$ cat config.mk
export PLATFORM = asap7
export DESIGN_NAME = sdram_arbiter
export DESIGN_NICKNAME = d
export VERILOG_FILES = /design/src/rtl/sdram_arb_pkg.sv /design/src/rtl/sdram_refresh_timer.sv /design/src/rtl/sdram_arbiter.sv
export SDC_FILE = /design/constraint.sdc
export NUM_CORES = 1
export LEC_CHECK = 0
export BUFFER_PORTS_ARGS = -buffer_cell BUFx2_ASAP7_75t_R
export CORE_ASPECT_RATIO = 0.75
export CORE_MARGIN = 1
export CORE_UTILIZATION = 46
export CORNER = BC
export CTS_CLUSTER_SIZE = 25
export DETAILED_ROUTE_END_ITERATION = 8
export PLACE_DENSITY = 0.84
export SYNTH_ARGS = -nofsm -noshare
export SYNTH_HDL_FRONTEND = slang
export SYNTH_SLANG_ARGS = --single-unit
$ cat constraint.sdc
# times in ps, capacitances in fF
create_clock -name clk_48mhz -period 162 [get_ports clk_48mhz]
set_input_delay 32.4 -clock clk_48mhz [delete_from_list [all_inputs] [get_ports clk_48mhz]]
set_output_delay 32.4 -clock clk_48mhz [all_outputs]
set_load 5 [all_outputs]
$ cat src/rtl/sdram_arb_pkg.sv
`default_nettype none
// ============================================================================
// Module   : sdram_arb_pkg
// Purpose  : Shared types, defaults and grant selection for the SDRAM arbiter.
// Revision : 1.0 - initial release
// ============================================================================
package sdram_arb_pkg;

    localparam int c_ADDR_W           = 24;
    localparam int c_DATA_W           = 16;
    localparam int c_REFRESH_INTERVAL = 374;

    typedef enum logic [1:0] {
        INIT_WAIT = 2'd0,
        IDLE      = 2'd1,
        ISSUE     = 2'd2,
        DONE      = 2'd3
    } state_t;

    typedef enum logic [1:0] {
        GR_CPU = 2'd0,
        GR_LDR = 2'd1,
        GR_REF = 2'd2
    } grant_t;

    // Refresh always wins; a tie between requesters goes to the one not served last.
    function automatic grant_t pick_grant(
        input logic   refresh_pending,
        input logic   cpu_req,
        input logic   ldr_req,
        input grant_t last_grant
    );
        if (refresh_pending) begin
            return GR_REF;
        end
        if (cpu_req && ldr_req) begin
            return (last_grant == GR_CPU) ? GR_LDR : GR_CPU;
        end
        if (ldr_req) begin
            return GR_LDR;
        end
        return GR_CPU;
    endfunction

endpackage
`default_nettype wire

$ cat src/rtl/sdram_refresh_timer.sv
`default_nettype none
// ============================================================================
// Module   : sdram_refresh_timer
// Purpose  : Periodic refresh request generator with a sticky overrun flag.
// Revision : 1.0 - initial release
// ============================================================================
module sdram_refresh_timer
    import sdram_arb_pkg::*;
#(
    parameter int REFRESH_INTERVAL = c_REFRESH_INTERVAL
) (
    input  logic clk,
    input  logic rst,
    input  logic i_enable,
    input  logic i_take,
    output logic o_refresh_pending,
    output logic o_refresh_overrun
);

    localparam int                 c_CNT_W  = (REFRESH_INTERVAL > 2) ? $clog2(REFRESH_INTERVAL) : 1;
    localparam logic [c_CNT_W-1:0] c_RELOAD = c_CNT_W'(REFRESH_INTERVAL - 1);
    localparam logic [c_CNT_W-1:0] c_ONE    = c_CNT_W'(1);

    logic [c_CNT_W-1:0] r_count_q;
    logic [c_CNT_W-1:0] w_count_d;
    logic               r_pending_q;
    logic               w_pending_d;
    logic               r_overrun_q;
    logic               w_overrun_d;

    // A new expiry outranks a same-cycle take, so the fresh request is never lost.
    always_comb begin
        w_count_d   = r_count_q;
        w_pending_d = r_pending_q;
        w_overrun_d = r_overrun_q;
        if (i_take) begin
            w_pending_d = 1'b0;
        end
        if (!i_enable) begin
            w_count_d = c_RELOAD;
        end else if (r_count_q == '0) begin
            w_count_d   = c_RELOAD;
            w_pending_d = 1'b1;
            if (r_pending_q) begin
                w_overrun_d = 1'b1;
            end
        end else begin
            w_count_d = r_count_q - c_ONE;
        end
    end

    always_ff @(posedge clk) begin
        if (rst) begin
            r_count_q   <= c_RELOAD;
            r_pending_q <= 1'b0;
            r_overrun_q <= 1'b0;
        end else begin
            r_count_q   <= w_count_d;
            r_pending_q <= w_pending_d;
            r_overrun_q <= w_overrun_d;
        end
    end

    assign o_refresh_pending = r_pending_q;
    assign o_refresh_overrun = r_overrun_q;

endmodule
`default_nettype wire

$ cat src/rtl/sdram_arbiter.sv
`default_nettype none
// ============================================================================
// Module   : sdram_arbiter
// Purpose  : Shares the SDRAM command core between CPU and loader, with refresh.
// Revision : 1.0 - initial release
// ============================================================================
module sdram_arbiter
    import sdram_arb_pkg::*;
#(
    parameter int ADDR_W           = c_ADDR_W,
    parameter int DATA_W           = c_DATA_W,
    parameter int REFRESH_INTERVAL = c_REFRESH_INTERVAL
) (
    input  logic              clk_48mhz,
    input  logic              reset,
    input  logic              cpu_req,
    input  logic              cpu_we,
    input  logic [ADDR_W-1:0] cpu_addr,
    input  logic [DATA_W-1:0] cpu_wdata,
    input  logic [1:0]        cpu_be,
    output logic              cpu_ack,
    output logic [DATA_W-1:0] cpu_rdata,
    input  logic              ldr_req,
    input  logic              ldr_we,
    input  logic [ADDR_W-1:0] ldr_addr,
    input  logic [DATA_W-1:0] ldr_wdata,
    input  logic [1:0]        ldr_be,
    output logic              ldr_ack,
    output logic [DATA_W-1:0] ldr_rdata,
    output logic              ctl_req,
    output logic              ctl_refresh,
    output logic              ctl_we,
    output logic [ADDR_W-1:0] ctl_addr,
    output logic [DATA_W-1:0] ctl_wdata,
    output logic [1:0]        ctl_dm,
    input  logic              ctl_ack,
    input  logic [DATA_W-1:0] ctl_rdata,
    input  logic              ctl_init_done,
    output logic              refresh_overrun
);

    state_t              r_state_q,       w_state_d;
    grant_t              r_grant_q,       w_grant_d;
    grant_t              r_last_grant_q,  w_last_grant_d;
    logic                r_ctl_req_q,     w_ctl_req_d;
    logic                r_ctl_refresh_q, w_ctl_refresh_d;
    logic                r_ctl_we_q,      w_ctl_we_d;
    logic [ADDR_W-1:0]   r_ctl_addr_q,    w_ctl_addr_d;
    logic [DATA_W-1:0]   r_ctl_wdata_q,   w_ctl_wdata_d;
    logic [1:0]          r_ctl_dm_q,      w_ctl_dm_d;
    logic                r_cpu_ack_q,     w_cpu_ack_d;
    logic [DATA_W-1:0]   r_cpu_rdata_q,   w_cpu_rdata_d;
    logic                r_ldr_ack_q,     w_ldr_ack_d;
    logic [DATA_W-1:0]   r_ldr_rdata_q,   w_ldr_rdata_d;
    grant_t              w_sel;
    logic                w_take;
    logic                w_refresh_pending;
    logic                w_refresh_overrun;

    sdram_refresh_timer #(
        .REFRESH_INTERVAL (REFRESH_INTERVAL)
    ) u_refresh_timer (
        .clk               (clk_48mhz),
        .rst               (reset),
        .i_enable          (ctl_init_done),
        .i_take            (w_take),
        .o_refresh_pending (w_refresh_pending),
        .o_refresh_overrun (w_refresh_overrun)
    );

    always_comb begin
        w_state_d       = r_state_q;
        w_grant_d       = r_grant_q;
        w_last_grant_d  = r_last_grant_q;
        w_ctl_req_d     = r_ctl_req_q;
        w_ctl_refresh_d = r_ctl_refresh_q;
        w_ctl_we_d      = r_ctl_we_q;
        w_ctl_addr_d    = r_ctl_addr_q;
        w_ctl_wdata_d   = r_ctl_wdata_q;
        w_ctl_dm_d      = r_ctl_dm_q;
        w_cpu_ack_d     = 1'b0;
        w_cpu_rdata_d   = r_cpu_rdata_q;
        w_ldr_ack_d     = 1'b0;
        w_ldr_rdata_d   = r_ldr_rdata_q;
        w_take          = 1'b0;
        w_sel           = pick_grant(w_refresh_pending, cpu_req, ldr_req, r_last_grant_q);

        case (r_state_q)
            INIT_WAIT: begin
                if (ctl_init_done) begin
                    w_state_d = IDLE;
                end
            end
            IDLE: begin
                if (w_refresh_pending || cpu_req || ldr_req) begin
                    w_state_d       = ISSUE;
                    w_grant_d       = w_sel;
                    w_ctl_req_d     = 1'b1;
                    w_ctl_refresh_d = (w_sel == GR_REF);
                    case (w_sel)
                        GR_CPU: begin
                            w_ctl_we_d     = cpu_we;
                            w_ctl_addr_d   = cpu_addr;
                            w_ctl_wdata_d  = cpu_wdata;
                            w_ctl_dm_d     = ~cpu_be;
                            w_last_grant_d = GR_CPU;
                        end
                        GR_LDR: begin
                            w_ctl_we_d     = ldr_we;
                            w_ctl_addr_d   = ldr_addr;
                            w_ctl_wdata_d  = ldr_wdata;
                            w_ctl_dm_d     = ~ldr_be;
                            w_last_grant_d = GR_LDR;
                        end
                        default: begin
                            w_ctl_we_d = 1'b0;
                            w_take     = 1'b1;
                        end
                    endcase
                end
            end
            ISSUE: begin
                if (ctl_ack) begin
                    w_state_d       = DONE;
                    w_ctl_req_d     = 1'b0;
                    w_ctl_refresh_d = 1'b0;
                    case (r_grant_q)
                        GR_CPU: begin
                            w_cpu_ack_d   = 1'b1;
                            w_cpu_rdata_d = ctl_rdata;
                        end
                        GR_LDR: begin
                            w_ldr_ack_d   = 1'b1;
                            w_ldr_rdata_d = ctl_rdata;
                        end
                        default: begin
                        end
                    endcase
                end
            end
            // One dead cycle lets the served requester drop its req before IDLE samples it.
            DONE: begin
                w_state_d = IDLE;
            end
            default: begin
                w_state_d = INIT_WAIT;
            end
        endcase
    end

    always_ff @(posedge clk_48mhz) begin
        if (reset) begin
            r_state_q       <= INIT_WAIT;
            r_grant_q       <= GR_CPU;
            r_last_grant_q  <= GR_LDR;
            r_ctl_req_q     <= 1'b0;
            r_ctl_refresh_q <= 1'b0;
            r_ctl_we_q      <= 1'b0;
            r_ctl_addr_q    <= '0;
            r_ctl_wdata_q   <= '0;
            r_ctl_dm_q      <= 2'b11;
            r_cpu_ack_q     <= 1'b0;
            r_cpu_rdata_q   <= '0;
            r_ldr_ack_q     <= 1'b0;
            r_ldr_rdata_q   <= '0;
        end else begin
            r_state_q       <= w_state_d;
            r_grant_q       <= w_grant_d;
            r_last_grant_q  <= w_last_grant_d;
            r_ctl_req_q     <= w_ctl_req_d;
            r_ctl_refresh_q <= w_ctl_refresh_d;
            r_ctl_we_q      <= w_ctl_we_d;
            r_ctl_addr_q    <= w_ctl_addr_d;
            r_ctl_wdata_q   <= w_ctl_wdata_d;
            r_ctl_dm_q      <= w_ctl_dm_d;
            r_cpu_ack_q     <= w_cpu_ack_d;
            r_cpu_rdata_q   <= w_cpu_rdata_d;
            r_ldr_ack_q     <= w_ldr_ack_d;
            r_ldr_rdata_q   <= w_ldr_rdata_d;
        end
    end

    assign ctl_req         = r_ctl_req_q;
    assign ctl_refresh     = r_ctl_refresh_q;
    assign ctl_we          = r_ctl_we_q;
    assign ctl_addr        = r_ctl_addr_q;
    assign ctl_wdata       = r_ctl_wdata_q;
    assign ctl_dm          = r_ctl_dm_q;
    assign cpu_ack         = r_cpu_ack_q;
    assign cpu_rdata       = r_cpu_rdata_q;
    assign ldr_ack         = r_ldr_ack_q;
    assign ldr_rdata       = r_ldr_rdata_q;
    assign refresh_overrun = w_refresh_overrun;

endmodule
`default_nettype wire

==> reports/metrics.csv, run 1 <==
stage,metric,value,unit
status,outcome,finished with violations,
status,violated_checks,negative setup slack,
power,post-layout-total-power,2.04,mW
route,totalWireLength,1450,um
cts,clock_sink_count,95,
synthesis,netlist_instances,474,
placed_design,io_buffer_count,187,
floorplanning,dieWidth,15.5,um
sta,grt_setup_unrepaired,yes,
route,post-route-drc-count,0,
cts,cts_buffer_depth,2,
cts,insertion_delay,50,ps
setup_path,critPathSlowestCell,DFFHQNx1,
setup_path,r2r_end,ctl_addr[12]$_SDFFE_PP0P_,
route,via_count,5140,
global_routing,global_route.overflow_total,0,
cts,cts_buffers,9,
cts,clk_transition_reported_paths,21,ps
floorplanning,ios,188,
sta,slew-limit-headroom,80.6,%
sta,hold_ws,2.67,ps
power,power-per-cell-area,24700,mW/mm^2
sta,fin_crit_sh,100,%
synthesis,yosys.cell_count.top_type,DFFHQNx1,
synthesis,total_of_warnings_raised_by_yosys,1,
synthesis,syn_area,63.3,um^2
placed_design,finalWeightedCongestion,0.552,
synthesis,synthesized_area_divided_by_synthesized_cell_count,0.133,um^2
floorplanning,start_util,46.9,%
cells_and_area,utilization,61.1,%
synthesis,async_flop_share,0,%
sta,maxSlewViolCount,0,
synthesis,synth.top_cells.by_area,"DFFHQNx1, OA211x2, AO22x2",
floorplanning,floorplan.die.height,12.2,um
global_routing,gr-usage-all-layers,9.18,%
setup_path,cp_cell_sequence,AND2x4 -> BUFx3 -> OAI21x1 -> BUFx6f -> AO21x1 -> AO22x2,
floorplanning,die_area,189,um^2
synthesis,ys_ff_latch,95,
setup_path,timing.reg2reg.worst_path_depth,6,
setup_path,timing.critical_path.max_delay_family,compound AO/OA/AOI/OAI gates,
floorplanning,core_area,135,um^2
cells_and_area,ant_cells,0,
setup_path,critical_path.startpoint,u_refresh_timer.o_refresh_pending$_SDFF_PP0_,
route,1st_iter_drt_viols,90,
synthesis,post_synth_num_cell_types,33,
cts,cts_root_buffer,BUFx4,
synthesis,synth_flop_cell,DFFHQNx1,
global_routing,grt_max_degree,38,
global_routing,grt_first_pass_wirelength,2290,um
route,routed_wire_length_per_instance,1.91,um
global_routing,first_global_vias,5048,
setup_path,max_stage_delay,47,ps
setup_path,worst_setup_path_start_kind,flop,
sta,period_minus_slack,163,ps
power,vdd.ir_drop.worst,8.35,mV
synthesis,mappedNetlistNets,582,
sta,achievable_freq,6150,MHz
route,highest_layer,M5,
route,antenna_violating_nets_post_route,0,
cts,ctsHtreeMaxLevel,3,
placed_design,place_hpwl,1130,um
sta,worst_slack,-0.675,ps
sta,fin_skew,3.22,ps
setup_path,rr_startpoint,u_refresh_timer.o_refresh_pending$_SDFF_PP0_,
route,detailroute.wirelength.m4,145,um
cells_and_area,final_layout_size_suffix_gt1_share,57.8,%
route,vias_per_cell,6.75,
setup_path,timing.critical_path.to,ctl_addr[12]$_SDFFE_PP0P_,
sta,finalHoldViolCount,0,
setup_path,combined_buffer_and_inverter_count_along_the_critical_path,2,
placed_design,pre_cts_slack,-8.02,ps
setup_path,worst-endpoint-arrival,212,ps
synthesis,synth_top_cells_by_count,"DFFHQNx1, INVx1, OA211x2",
setup_path,crit_cells,6,
worst_hold_path,hp-class,in2reg,
route,first_pass_drt_iterations,4,
setup_path,setup.reg_to_reg.worst_slack,-0.7,ps
setup_path,worst-setup-path-type,reg2reg,
floorplanning,num_rows,37,
cells_and_area,layout-area-overhead-vs-synth,30.3,%
setup_path,crit_fanout,23,
synthesis,netlist.area_leader.share,43.8,%
route,m2_length,496,um
synthesis,synth_seq_area_share,43.8,%
cts,cts_tree,built,
route,detailroute.wirelength.m3,692,um
setup_path,critPathRequiredTime,211,ps
power,power.static_leakage,53.2,nW
sta,worstMarginPinSlew,62.1,ps
synthesis,netlist.top_cell.by_area,DFFHQNx1,
setup_path,worstSetupEndpointType,flop,
job,maxCapViolations,0,
cells_and_area,final_net_count,790,
sta,report.final.setup_viol,4,
## worst register-to-register path: stages (launching register included)
cell and delay (ps):
DFFHQNx1 47, AND2x4 20, BUFx3 14, OAI21x1 14
BUFx6f 22, AO21x1 28, AO22x2 18
## layout make-up
cell class | instances | area [um^2]
Fill cell | 647 | 52.4
Multi-Input combinational cell | 252 | 28.3
Sequential cell | 95 | 27.7
Timing Repair Buffer | 235 | 18.4
Inverter | 89 | 3.91
Tap cell | 74 | 2.16
Clock buffer | 11 | 1.59
Clock inverter | 5 | 0.437
## where the power goes
| group | switching, mW | total [mW] | leakage [nW] | internal [mW] |
|---|---|---|---|---|
| sequential | 0.0230 | 0.977 | 15.3 | 0.954 |
| combinational | 0.238 | 0.468 | 36.2 | 0.230 |
| clock | 0.317 | 0.594 | 1.70 | 0.277 |
| total | 0.578 | 2.04 | 53.2 | 1.46 |
## registers in the layout, indices dropped and copies added (netlist names)
signal                             flops
r_grant_q                              2
ctl_addr                              24
ldr_rdata                             16
cpu_ack                                1
ldr_ack                                1
ctl_refresh                            1
u_refresh_timer.r_count_q              9
r_last_grant_q                         1
ctl_we                                 1
ctl_req                                1
cpu_rdata                             16
ctl_dm                                 2
u_refresh_timer.o_refresh_pending      1
ctl_wdata                             16
r_state_q                              2
u_refresh_timer.o_refresh_overrun      1
## cells by family (layout without fill, tap and decap cells)
logic type / count (synthesis) / after routing / synth area share (%)
AO/OA/AOI/OAI: 179 / 179 / 33.1
buffers and inverters: 127 / 340 / 11.7
flip-flops: 95 / 95 / 43.8
AND/OR/NAND/NOR: 68 / 68 / 10.2
XOR/XNOR: 5 / 5 / 1.27
## layout by cell type, fill, tap and decap left out, types with 5 or more instances in the layout
cell	count
NOR2x1	6
AO21x1	43
NAND2x1	42
OA211x2	76
BUFx2	202
AND2x2	5
DFFHQNx1	94
INVx1	88
BUFx3	20
OA21x2	6
BUFx6f	13
BUFx4	9
AO22x2	40
## stage by stage
stage | TNS, ps | instance area, um^2 | instances
after CTS | 0 | 81.3 | 746
after global placement | -174 | 79.2 | 729
after floorplan | -1.00 | 63.4 | 474
final | -0.958 | 82.4 | 761
after global routing | -50.0 | 82.4 | 761
after detailed placement | -247 | 79.2 | 729
## what timing repair did
item / CTS / global route
endpoints found under the hold margin: 0 / 27
setup buffers: 1 / 0
gates cloned: 0 / 1
gates resized for setup: 0 / 3
hold buffers: 0 / 14
pin swaps: 0 / 2
setup endpoints to repair: 16 / 31
## how the worst min path moves through the flow
stage                                       from                          to  slack (ps)  cells after the start
after floorplan           ctl_dm[0]$_SDFFE_PP1P_      ctl_dm[0]$_SDFFE_PP1P_          34                      1
after global placement    ctl_dm[1]$_SDFFE_PP1P_      ctl_dm[1]$_SDFFE_PP1P_          36                      1
after detailed placement  ctl_dm[0]$_SDFFE_PP1P_      ctl_dm[0]$_SDFFE_PP1P_          36                      1
after CTS                          ctl_rdata[15]  cpu_rdata[15]$_SDFFE_PP0P_         0.7                      2
after global routing                ctl_rdata[1]   ldr_rdata[1]$_SDFFE_PP0P_       0.003                      2
final                              ctl_rdata[10]  cpu_rdata[10]$_SDFFE_PP0P_           3                      2
## routing by layer
metal  vias up  track usage, %
M6           0               0
M4         158            3.99
M2        2584            18.4
M7           -               0
M3         360            18.5
M1        2038               -
M5           0            4.12
Note: power is estimated with default switching activity, not from simulation.
==> run 2, diff against run 1 <==
--- a/config.mk
+++ b/config.mk
@@ -8,11 +8,11 @@
 export BUFFER_PORTS_ARGS = -buffer_cell BUFx2_ASAP7_75t_R
 export CORE_ASPECT_RATIO = 0.75
 export CORE_MARGIN = 1
-export CORE_UTILIZATION = 46
+export CORE_UTILIZATION = 45
 export CORNER = BC
 export CTS_CLUSTER_SIZE = 25
 export DETAILED_ROUTE_END_ITERATION = 8
-export PLACE_DENSITY = 0.84
+export PLACE_DENSITY = 0.82
 export SYNTH_ARGS = -nofsm -noshare
 export SYNTH_HDL_FRONTEND = slang
 export SYNTH_SLANG_ARGS = --single-unit
==> constraint.sdc (replaced) <==
# times in ps, capacitances in fF
create_clock -name clk_48mhz -period 162 [get_ports clk_48mhz]
set_input_delay 32.4 -clock clk_48mhz [delete_from_list [all_inputs] [get_ports clk_48mhz]]
set_output_delay 32.4 -clock clk_48mhz [all_outputs]
set_load 10 [all_outputs]
==> run 2 against run 1 <==
  * The flow now finishes without violations
  * Critical endpoint is now ctl_wdata[12]$_SDFFE_PP0P_
  * Worst hold slack better by 1.1 ps
  * Clock skew about the same
  * Clock-buffer cell count up 2
  * Sequential power about the same
  * Via count down 2.2%
  * Global-route usage about the same
  * Utilization down 1.2 points
  * Combinational power up 15%
  * First-iteration DRC count up 3.3%
  * Sequential share of layout area up 0.29 points
  * Setup slack better by 3.3 ps
==> reports/metrics.csv, run 2 (same netlist as run 1, synthesis figures left out) <==
stage,metric,value,unit,change
sta,finalHoldViolCount,0,,unchanged
cells_and_area,layout-area-overhead-vs-synth,29.2,%,was 30.3%
setup_path,setup.reg_to_reg.worst_slack,3,ps,was -0.7 ps
route,post-route-drc-count,0,,unchanged
floorplanning,floorplan.die.height,12.3,um,was 12.2 um
cts,cts_setup_buffers,0,,was 1
global_routing,global_route.overflow_total,0,,unchanged
cts,cts_buffers,9,,unchanged
route,vias_per_cell,6.73,,was 6.75
global_routing,first_global_vias,5164,,"was 5,048"
status,outcome,"finished, final reports clean",,was finished with violations
route,m2_length,497,um,was 496 um
setup_path,crit_fanout,22,,was 23
power,seq_power_share,47.7,%,was 47.9%
power,share_comb_of_total_power,26.3,%,was 22.9%
setup_path,worstSetupEndpointType,flop,,unchanged
sta,setup_total_negative_slack,0,ps,was -0.958 ps
placed_design,finalWeightedCongestion,0.578,,was 0.552
cells_and_area,final_layout_size_suffix_gt1_share,56.6,%,was 57.8%
setup_path,combined_buffer_and_inverter_count_along_the_critical_path,2,,unchanged
worst_hold_path,whs_path_depth,2,,unchanged
route,first_pass_drt_iterations,3,,was 4
route,totalWireLength,1460,um,was 1450 um
cells_and_area,layout_common_cells,"BUFx2, DFFHQNx1, INVx1, OA211x2, BUFx3",,"was BUFx2, DFFHQNx1, INVx1, OA211x2, AO21x1"
floorplanning,dieWidth,15.7,um,was 15.5 um
sta,fin_crit_sh,98.4,%,was 100%
placed_design,io_buffer_count,187,,unchanged
global_routing,gr-usage-all-layers,9.23,%,was 9.18%
worst_hold_path,worstHoldEndpoint,cpu_rdata[1]$_SDFFE_PP0P_,,was cpu_rdata[10]$_SDFFE_PP0P_
setup_path,critPathSlowestCell,DFFHQNx2,,was DFFHQNx1
cells_and_area,max_reg_flops,24,,unchanged
power,post-layout-total-power,2.05,mW,was 2.04 mW
setup_path,timing.critical_path.max_delay_family,flip-flops,,was compound AO/OA/AOI/OAI gates
sta,maxSlewViolCount,0,,unchanged
cts,cts_root_buffer,BUFx4,,unchanged
cells_and_area,ant_cells,0,,unchanged
power,switching_share,30.2,%,was 28.3%
placed_design,place_hpwl,1170,um,was 1130 um
power,vdd.ir_drop.worst,7.87,mV,was 8.35 mV
route,1st_iter_drt_viols,93,,was 90
floorplanning,die_area,192,um^2,was 189 um^2
setup_path,worst_setup_path_start_kind,flop,,unchanged
route,via_count,5026,,"was 5,140"
sta,slew-limit-headroom,86.9,%,was 80.6%
setup_path,rr_startpoint,r_state_q[0]$_SDFFE_PP0P_,,was u_refresh_timer.o_refresh_pending$_SDFF_PP0_
global_routing,grt_max_degree,36,,was 38
placed_design,placed_area,79.2,um^2,about the same
route,antenna_violating_nets_post_route,0,,unchanged
setup_path,critPathRequiredTime,203,ps,was 211 ps
sta,period_minus_slack,159,ps,was 163 ps
sta,achievable_freq,6270,MHz,was 6150 MHz
setup_path,max_stage_delay,50,ps,was 47 ps
sta,worstMarginPinSlew,42.0,ps,was 62.1 ps
power,clockPowerShare,26.0,%,was 29.1%
route,detailroute.wirelength.m3,697,um,was 692 um
setup_path,worst-setup-path-type,reg2reg,,unchanged
setup_path,cp_cell_sequence,INVx2 -> AND4x2 -> AND2x4 -> BUFx6f -> AO22x2,,was AND2x4 -> BUFx3 -> OAI21x1 -> BUFx6f -> AO21x1 -> AO22x2
job,maxCapViolations,0,,unchanged
cells_and_area,final_net_count,777,,was 790
floorplanning,start_util,46.4,%,was 46.9%
placed_design,pre_cts_slack,-5.57,ps,was -8.02 ps
cts,clock_sink_count,95,,unchanged
power,power-per-cell-area,25100,mW/mm^2,"was 24,700 mW/mm^2"
worst_hold_path,hold_path_startpoint,ctl_rdata[1],,was ctl_rdata[10]
sta,fin_skew,3.26,ps,was 3.22 ps
power,power.net_switching,0.618,mW,was 0.578 mW
cts,insertion_delay,48,ps,was 50 ps
cells_and_area,layout_commonest_cell,BUFx2,,unchanged
sta,worst_slack,2.58,ps,was -0.675 ps
floorplanning,core_area,136,um^2,was 135 um^2
cts,cts_buffer_depth,2,,unchanged
sta,report.final.setup_viol,0,,was 4
floorplanning,ios,188,,unchanged
power,power.static_leakage,53.6,nW,was 53.2 nW
route,routed_wire_length_per_instance,1.96,um,was 1.91 um
setup_path,worst-endpoint-arrival,200,ps,was 212 ps
cts,ctsHtreeMaxLevel,3,,unchanged
setup_path,r2r_end,ctl_wdata[12]$_SDFFE_PP0P_,,was ctl_addr[12]$_SDFFE_PP0P_
floorplanning,num_rows,37,,unchanged
worst_hold_path,hp-class,in2reg,,unchanged
cts,clk_transition_reported_paths,20,ps,was 21 ps
sta,hold_ws,3.75,ps,was 2.67 ps
cells_and_area,final_design_area_no_fill,81.7,um^2,was 82.4 um^2
setup_path,timing.reg2reg.worst_path_depth,5,,was 6
global_routing,grt_first_pass_wirelength,2330,um,was 2290 um
cts,cts_tree,built,,unchanged
route,detailroute.wirelength.m4,137,um,was 145 um
power,p_int,1.43,mW,was 1.46 mW
[run 2: timing repair]
item,CTS,global route
gates resized for setup,0,46
hold buffers,0,2
setup endpoints to repair,0,51
hold endpoints to repair,0,2
[run 2: power groups by stage]
stage | combinational (mW) | sequential (mW) | clock (mW)
finish | 0.540 | 0.978 | 0.532
global route | 0.558 | 0.980 | 0.562
CTS | 0.531 | 0.978 | 0.543
detailed placement | 0.530 | 1.01 | 0
global placement | 0.524 | 1.01 | 0
floorplan | 0.393 | 1.01 | 0
[run 2: through the flow]
step | cells | utilization (%)
floorplan | 474 | -
global placement | 730 | 58.0
detailed placement | 730 | 58.0
CTS | 745 | 59.3
global route | 747 | 59.9
finish | 747 | 59.9
[run 2: worst max-delay path by stage]
| stage | from | to | slack (ps) | depth (start not counted) |
|---|---|---|---|---|
| 2_1_floorplan | r_state_q[0]$_SDFFE_PP0P_ | ctl_addr[15]$_SDFFE_PP0P_ | -0.2 | 5 |
| 3_3_place_gp | ldr_req | ctl_wdata[11]$_SDFFE_PP0P_ | -4 | 6 |
| 3_5_place_dp | ldr_req | ctl_addr[1]$_SDFFE_PP0P_ | -6 | 6 |
| 4_1_cts | ldr_rdata[0]$_SDFFE_PP0P_ | ldr_rdata[0] | 1 | 2 |
| 5_1_grt | cpu_rdata[4]$_SDFFE_PP0P_ | cpu_rdata[4] | -0.09 | 2 |
| 6_report | r_state_q[0]$_SDFFE_PP0P_ | ctl_wdata[12]$_SDFFE_PP0P_ | 3 | 5 |
[run 2: routing by layer]
metal	track usage [%]	vias up	share of wire, %
M5	4.54	0	8.9
M3	19.0	334	48
M2	17.5	2527	34
M4	4.24	154	9.4
M7	0	-	0
M1	-	2011	-
M6	0	0	0
[run 2: area by class of cell]
class	count	area (um^2)
timing repair buffer	222	18.1
clock inverter	2	0.146
inverter	89	3.91
sequential	95	27.7
tap	74	2.16
multi-input combinational	252	28.2
clock buffer	13	1.57
fill	714	54.7
[run 2: worst reg2reg max path, delay by kind of cell, from the launching register on]
kind	cells	stage delay, ps
compound gates	1	26
buf+inv	2	26
flops	1	50
simple gates	2	50
==> run 3, diff against run 2 <==
--- a/config.mk
+++ b/config.mk
@@ -6,13 +6,15 @@
 export NUM_CORES = 1
 export LEC_CHECK = 0
 export BUFFER_PORTS_ARGS = -buffer_cell BUFx2_ASAP7_75t_R
-export CORE_ASPECT_RATIO = 0.75
+export CORE_ASPECT_RATIO = 0.5
 export CORE_MARGIN = 1
 export CORE_UTILIZATION = 45
 export CORNER = BC
 export CTS_CLUSTER_SIZE = 25
 export DETAILED_ROUTE_END_ITERATION = 8
-export PLACE_DENSITY = 0.82
+export PLACE_DENSITY = 0.78
 export SYNTH_ARGS = -nofsm -noshare
 export SYNTH_HDL_FRONTEND = slang
+export SYNTH_HIERARCHICAL = 1
+export SYNTH_MINIMUM_KEEP_SIZE = 0
 export SYNTH_SLANG_ARGS = --single-unit
==> run 3 against run 2 <==
  * The flow now finishes with violations (negative setup slack)
  * First-iteration DRC count grew 26%
  * Sequential share of layout area shrank 2.1 points
  * Global-route usage fell by 0.55 points
  * Synthesized cell count rose by 9.9%
  * Maximum frequency fell by 7.5%
  * Sequential cell count unchanged
  * Clock skew up 1.7 ps
  * Worst hold slack worse by 1.2 ps
  * Total power grew 14%
  * Area after synthesis up 2.0%
  * Utilization increased by 1.7 points
  * Critical path type unchanged
==> reports/metrics.csv, run 3 <==
stage,metric,value,unit,change
synthesis,synth_compound_area_share,23.1,%,was 33.1%
cells_and_area,ant_cells,0,,unchanged
placed_design,place_inst,762,,was 730
synthesis,synth_seq_area_share,42.9,%,was 43.8%
cells_and_area,fillerInstances,709,,was 714
synthesis,synth.top_cells.by_area,"DFFHQNx1, OA211x2, NAND2x1",,"was DFFHQNx1, OA211x2, AO22x2"
setup_path,critPathRequiredTime,204,ps,was 203 ps
setup_path,max_stage_delay,45,ps,was 50 ps
power,power.static_leakage,60.7,nW,was 53.6 nW
power,vdd.ir_drop.worst,6.57,mV,was 7.87 mV
route,antenna_violating_nets_post_route,0,,unchanged
sta,slew-limit-headroom,85.6,%,was 86.9%
setup_path,rr_startpoint,r_state_q[1]$_SDFFE_PP0P_,,was r_state_q[0]$_SDFFE_PP0P_
sta,worstMarginPinSlew,46.2,ps,was 42.0 ps
sta,finalHoldViolCount,0,,unchanged
synthesis,post_synth_num_cell_types,33,,unchanged
power,p_int,1.56,mW,was 1.43 mW
synthesis,synthesized_area_divided_by_synthesized_cell_count,0.124,um^2,was 0.133 um^2
worst_hold_path,hp-class,in2reg,,unchanged
synthesis,syn_area,64.5,um^2,was 63.3 um^2
route,post-route-drc-count,0,,unchanged
sta,fin_skew,4.94,ps,was 3.26 ps
setup_path,worst-endpoint-arrival,214,ps,was 200 ps
global_routing,grt_first_pass_wirelength,2250,um,was 2330 um
route,1st_iter_drt_viols,117,,was 93
floorplanning,start_util,45.6,%,was 46.4%
synthesis,synth-xor-area-share,1.24,%,was 1.27%
synthesis,async_flop_share,0,%,unchanged
synthesis,total_of_warnings_raised_by_yosys,33,,was 1
floorplanning,die_area,198,um^2,was 192 um^2
synthesis,synthAdderAreaFrac,0,%,unchanged
global_routing,grt_max_degree,34,,was 36
worst_hold_path,hold_path_startpoint,ctl_rdata[0],,was ctl_rdata[1]
synthesis,mappedNetlistNets,629,,was 582
cells_and_area,layout-area-overhead-vs-synth,35.1,%,was 29.2%
worst_hold_path,worstHoldEndpoint,ldr_rdata[0]$_SDFFE_PP0P_,,was cpu_rdata[1]$_SDFFE_PP0P_
sta,grt_setup_unrepaired,yes,,
floorplanning,num_rows,31,,was 37
synthesis,synth_top_cells_by_count,"INVx1, DFFHQNx1, NAND2x1",,"was DFFHQNx1, INVx1, OA211x2"
cells_and_area,max_reg_flops,24,,unchanged
setup_path,critPathSlowestCell,OR5x1,,was DFFHQNx2
status,violated_checks,negative setup slack,,
setup_path,worstSetupEndpointType,flop,,unchanged
global_routing,global_route.overflow_total,0,,unchanged
global_routing,first_global_vias,5132,,"was 5,164"
floorplanning,core_area,141,um^2,was 136 um^2
route,first_pass_drt_iterations,4,,was 3
route,via_count,5251,,"was 5,026"
synthesis,synth_flop_cell,DFFHQNx1,,unchanged
setup_path,worst_setup_path_start_kind,flop,,unchanged
placed_design,finalWeightedCongestion,0.550,,was 0.578
power,power-per-cell-area,26700,mW/mm^2,"was 25,100 mW/mm^2"
synthesis,netlist_instances,521,,was 474
cts,clk_transition_reported_paths,22,ps,was 20 ps
sta,worst_slack,-10.3,ps,was 2.58 ps
setup_path,worst-setup-path-type,reg2reg,,unchanged
cts,ctsHtreeMaxLevel,3,,unchanged
job,maxCapViolations,0,,unchanged
cells_and_area,final_layout_size_suffix_gt1_share,54.7,%,was 56.6%
floorplanning,ios,188,,unchanged
power,switching_share,32.9,%,was 30.2%
status,outcome,finished with violations,,"was finished, final reports clean"
synthesis,yosys.cell_count.top_type,INVx1,,was DFFHQNx1
sta,fin_crit_sh,106,%,was 98.4%
cts,insertion_delay,51,ps,was 48 ps
power,clockPowerShare,24.7,%,was 26.0%
sta,maxSlewViolCount,0,,unchanged
worst_hold_path,whs_path_depth,2,,unchanged
synthesis,netlist.top_cell.by_area,DFFHQNx1,,unchanged
floorplanning,floorplan.die.height,10.5,um,was 12.3 um
route,routed_wire_length_per_instance,1.86,um,was 1.96 um
cts,clock_sink_count,95,,unchanged
placed_design,io_buffer_count,187,,unchanged
cts,cts_root_buffer,BUFx4,,unchanged
power,post-layout-total-power,2.33,mW,was 2.05 mW
cts,cts_tree,built,,unchanged
cells_and_area,utilization,61.6,%,was 59.9%
cells_and_area,final_design_area_no_fill,87.1,um^2,was 81.7 um^2
power,share_comb_of_total_power,31.6,%,was 26.3%
synthesis,post_synth_and_or_nand_nor_area_fraction,21.9,%,was 10.2%
power,seq_power_share,43.7,%,was 47.7%
setup_path,timing.reg2reg.worst_path_depth,5,,unchanged
sta,achievable_freq,5800,MHz,was 6270 MHz
setup_path,setup.reg_to_reg.worst_slack,-10,ps,was 3 ps
floorplanning,dieWidth,18.9,um,was 15.7 um
route,totalWireLength,1510,um,was 1460 um
global_routing,gr-usage-all-layers,8.68,%,was 9.23%
cells_and_area,final_net_count,849,,was 777
cells_and_area,finish.cell_count_without_fillers,808,,was 747
sta,report.final.setup_viol,70,,was 0
setup_path,crit_fanout,8,,was 22
cells_and_area,layout_common_cells,"BUFx2, BUFx3, INVx1, DFFHQNx1, NAND2x1",,"was BUFx2, DFFHQNx1, INVx1, OA211x2, BUFx3"
placed_design,placed_area,80.2,um^2,was 79.2 um^2
power,power.net_switching,0.767,mW,was 0.618 mW
synthesis,synth_comb_area_leader,compound AO/OA/AOI/OAI gates,,unchanged
setup_path,r2r_end,cpu_rdata[5]$_SDFFE_PP0P_,,was ctl_wdata[12]$_SDFFE_PP0P_
setup_path,cp_cell_sequence,BUFx3 -> OR5x1 -> BUFx10 -> NAND2x1 -> OA211x2,,was INVx2 -> AND4x2 -> AND2x4 -> BUFx6f -> AO22x2
route,vias_per_cell,6.50,,was 6.73
sta,setup_total_negative_slack,-321,ps,was 0 ps
cts,cts_buffer_depth,2,,unchanged
cts,cts_buffers,9,,unchanged
synthesis,ys_ff_latch,95,,unchanged
cells_and_area,layout_commonest_cell,BUFx2,,unchanged
sta,period_minus_slack,172,ps,was 159 ps
placed_design,place_hpwl,1060,um,was 1170 um
synthesis,netlist.area_leader.share,42.9,%,was 43.8%
run 3: cell count changes after synthesis, sizes merged, moves of 3 or more:
cell,before,now
AND2,7,46
AND3,2,8
AO21,44,40
AO22,42,0
AO221,0,3
AOI21,2,8
BUF,38,34
INV,89,98
NAND2,42,77
OA211,76,72
OR3,2,6
run 3: stage by stage:
step	setup WS (ps)	hold slack, ps
floorplan	-13.6	42.8
global placement	-14.0	44.8
detailed placement	-16.2	45.4
CTS	-3.28	0.428
global route	-12.3	0.117
finish	-10.3	2.54
run 3: worst max-delay path by stage:
stage	end	slack, ps	startpoint
finish	cpu_rdata[5]$_SDFFE_PP0P_	-10	r_state_q[1]$_SDFFE_PP0P_
floorplan	ctl_addr[22]$_SDFFE_PP0P_	-14	r_state_q[1]$_SDFFE_PP0P_
detailed placement	ctl_wdata[14]$_SDFFE_PP0P_	-16	ldr_req
global placement	ctl_addr[0]$_SDFFE_PP0P_	-14	ldr_req
CTS	ctl_wdata[4]$_SDFFE_PP0P_	-3	u_refresh_timer/o_refresh_pending$_SDFF_PP0_
global route	cpu_rdata[10]$_SDFFE_PP0P_	-12	r_state_q[1]$_SDFFE_PP0P_
run 3: final cells by class:
class	instances	area, um^2	share of cell area (%)
Tap cell	62	1.81	2.07
Multi-Input combinational cell	294	30.1	34.5
Inverter	98	4.33	4.97
Clock inverter	4	0.612	0.703
Clock buffer	12	1.50	1.72
Timing Repair Buffer	243	21.1	24.2
Sequential cell	95	27.7	31.8
run 3: cells by family after synthesis:
logic type                Yosys count
and+or+nand+nor                   154
xor gates and xnor gates            5
AOI/OAI and AO/OA                 135
DFF                                95
buffers and inverters             132
run 3: power by group through the flow:
stage | Clock [mW] | Sequential [mW] | Combinational, mW
floorplan | 0 | 1.05 | 0.509
global placement | 0 | 1.05 | 0.653
detailed placement | 0 | 1.05 | 0.657
CTS | 0.581 | 1.02 | 0.668
global route | 0.604 | 1.02 | 0.762
finish | 0.576 | 1.02 | 0.735
run 3: timing repair:
| action | 4_1_cts | 5_1_grt |
|---|---|---|
| pin swaps | 0 | 4 |
| setup buffers | 1 | 13 |
| endpoints found under the hold margin | 1 | 11 |
| setup endpoints to repair | 71 | 146 |
| resized for setup | 10 | 89 |
| hold buffers | 1 | 9 |
| cloned | 0 | 6 |
run 3: metal layers:
layer | global-route usage (%) | vias to the layer above | wire length, um
M3 | 17.1 | 350 | 708
M1 | - | 2128 | -
M4 | 3.36 | 137 | 128
M7 | 0 | - | 0
M6 | 0 | 0 | 0
M2 | 17.5 | 2636 | 545
M5 | 4.59 | 0 | 123
run 3: worst max-delay path, delay by kind of cell (launching register included):
kind	cells	cell delay, ps
AO/OA/AOI/OAI	1	20
flip-flops	1	43
buffers and inverters	2	45
AND/OR/NAND/NOR	2	54
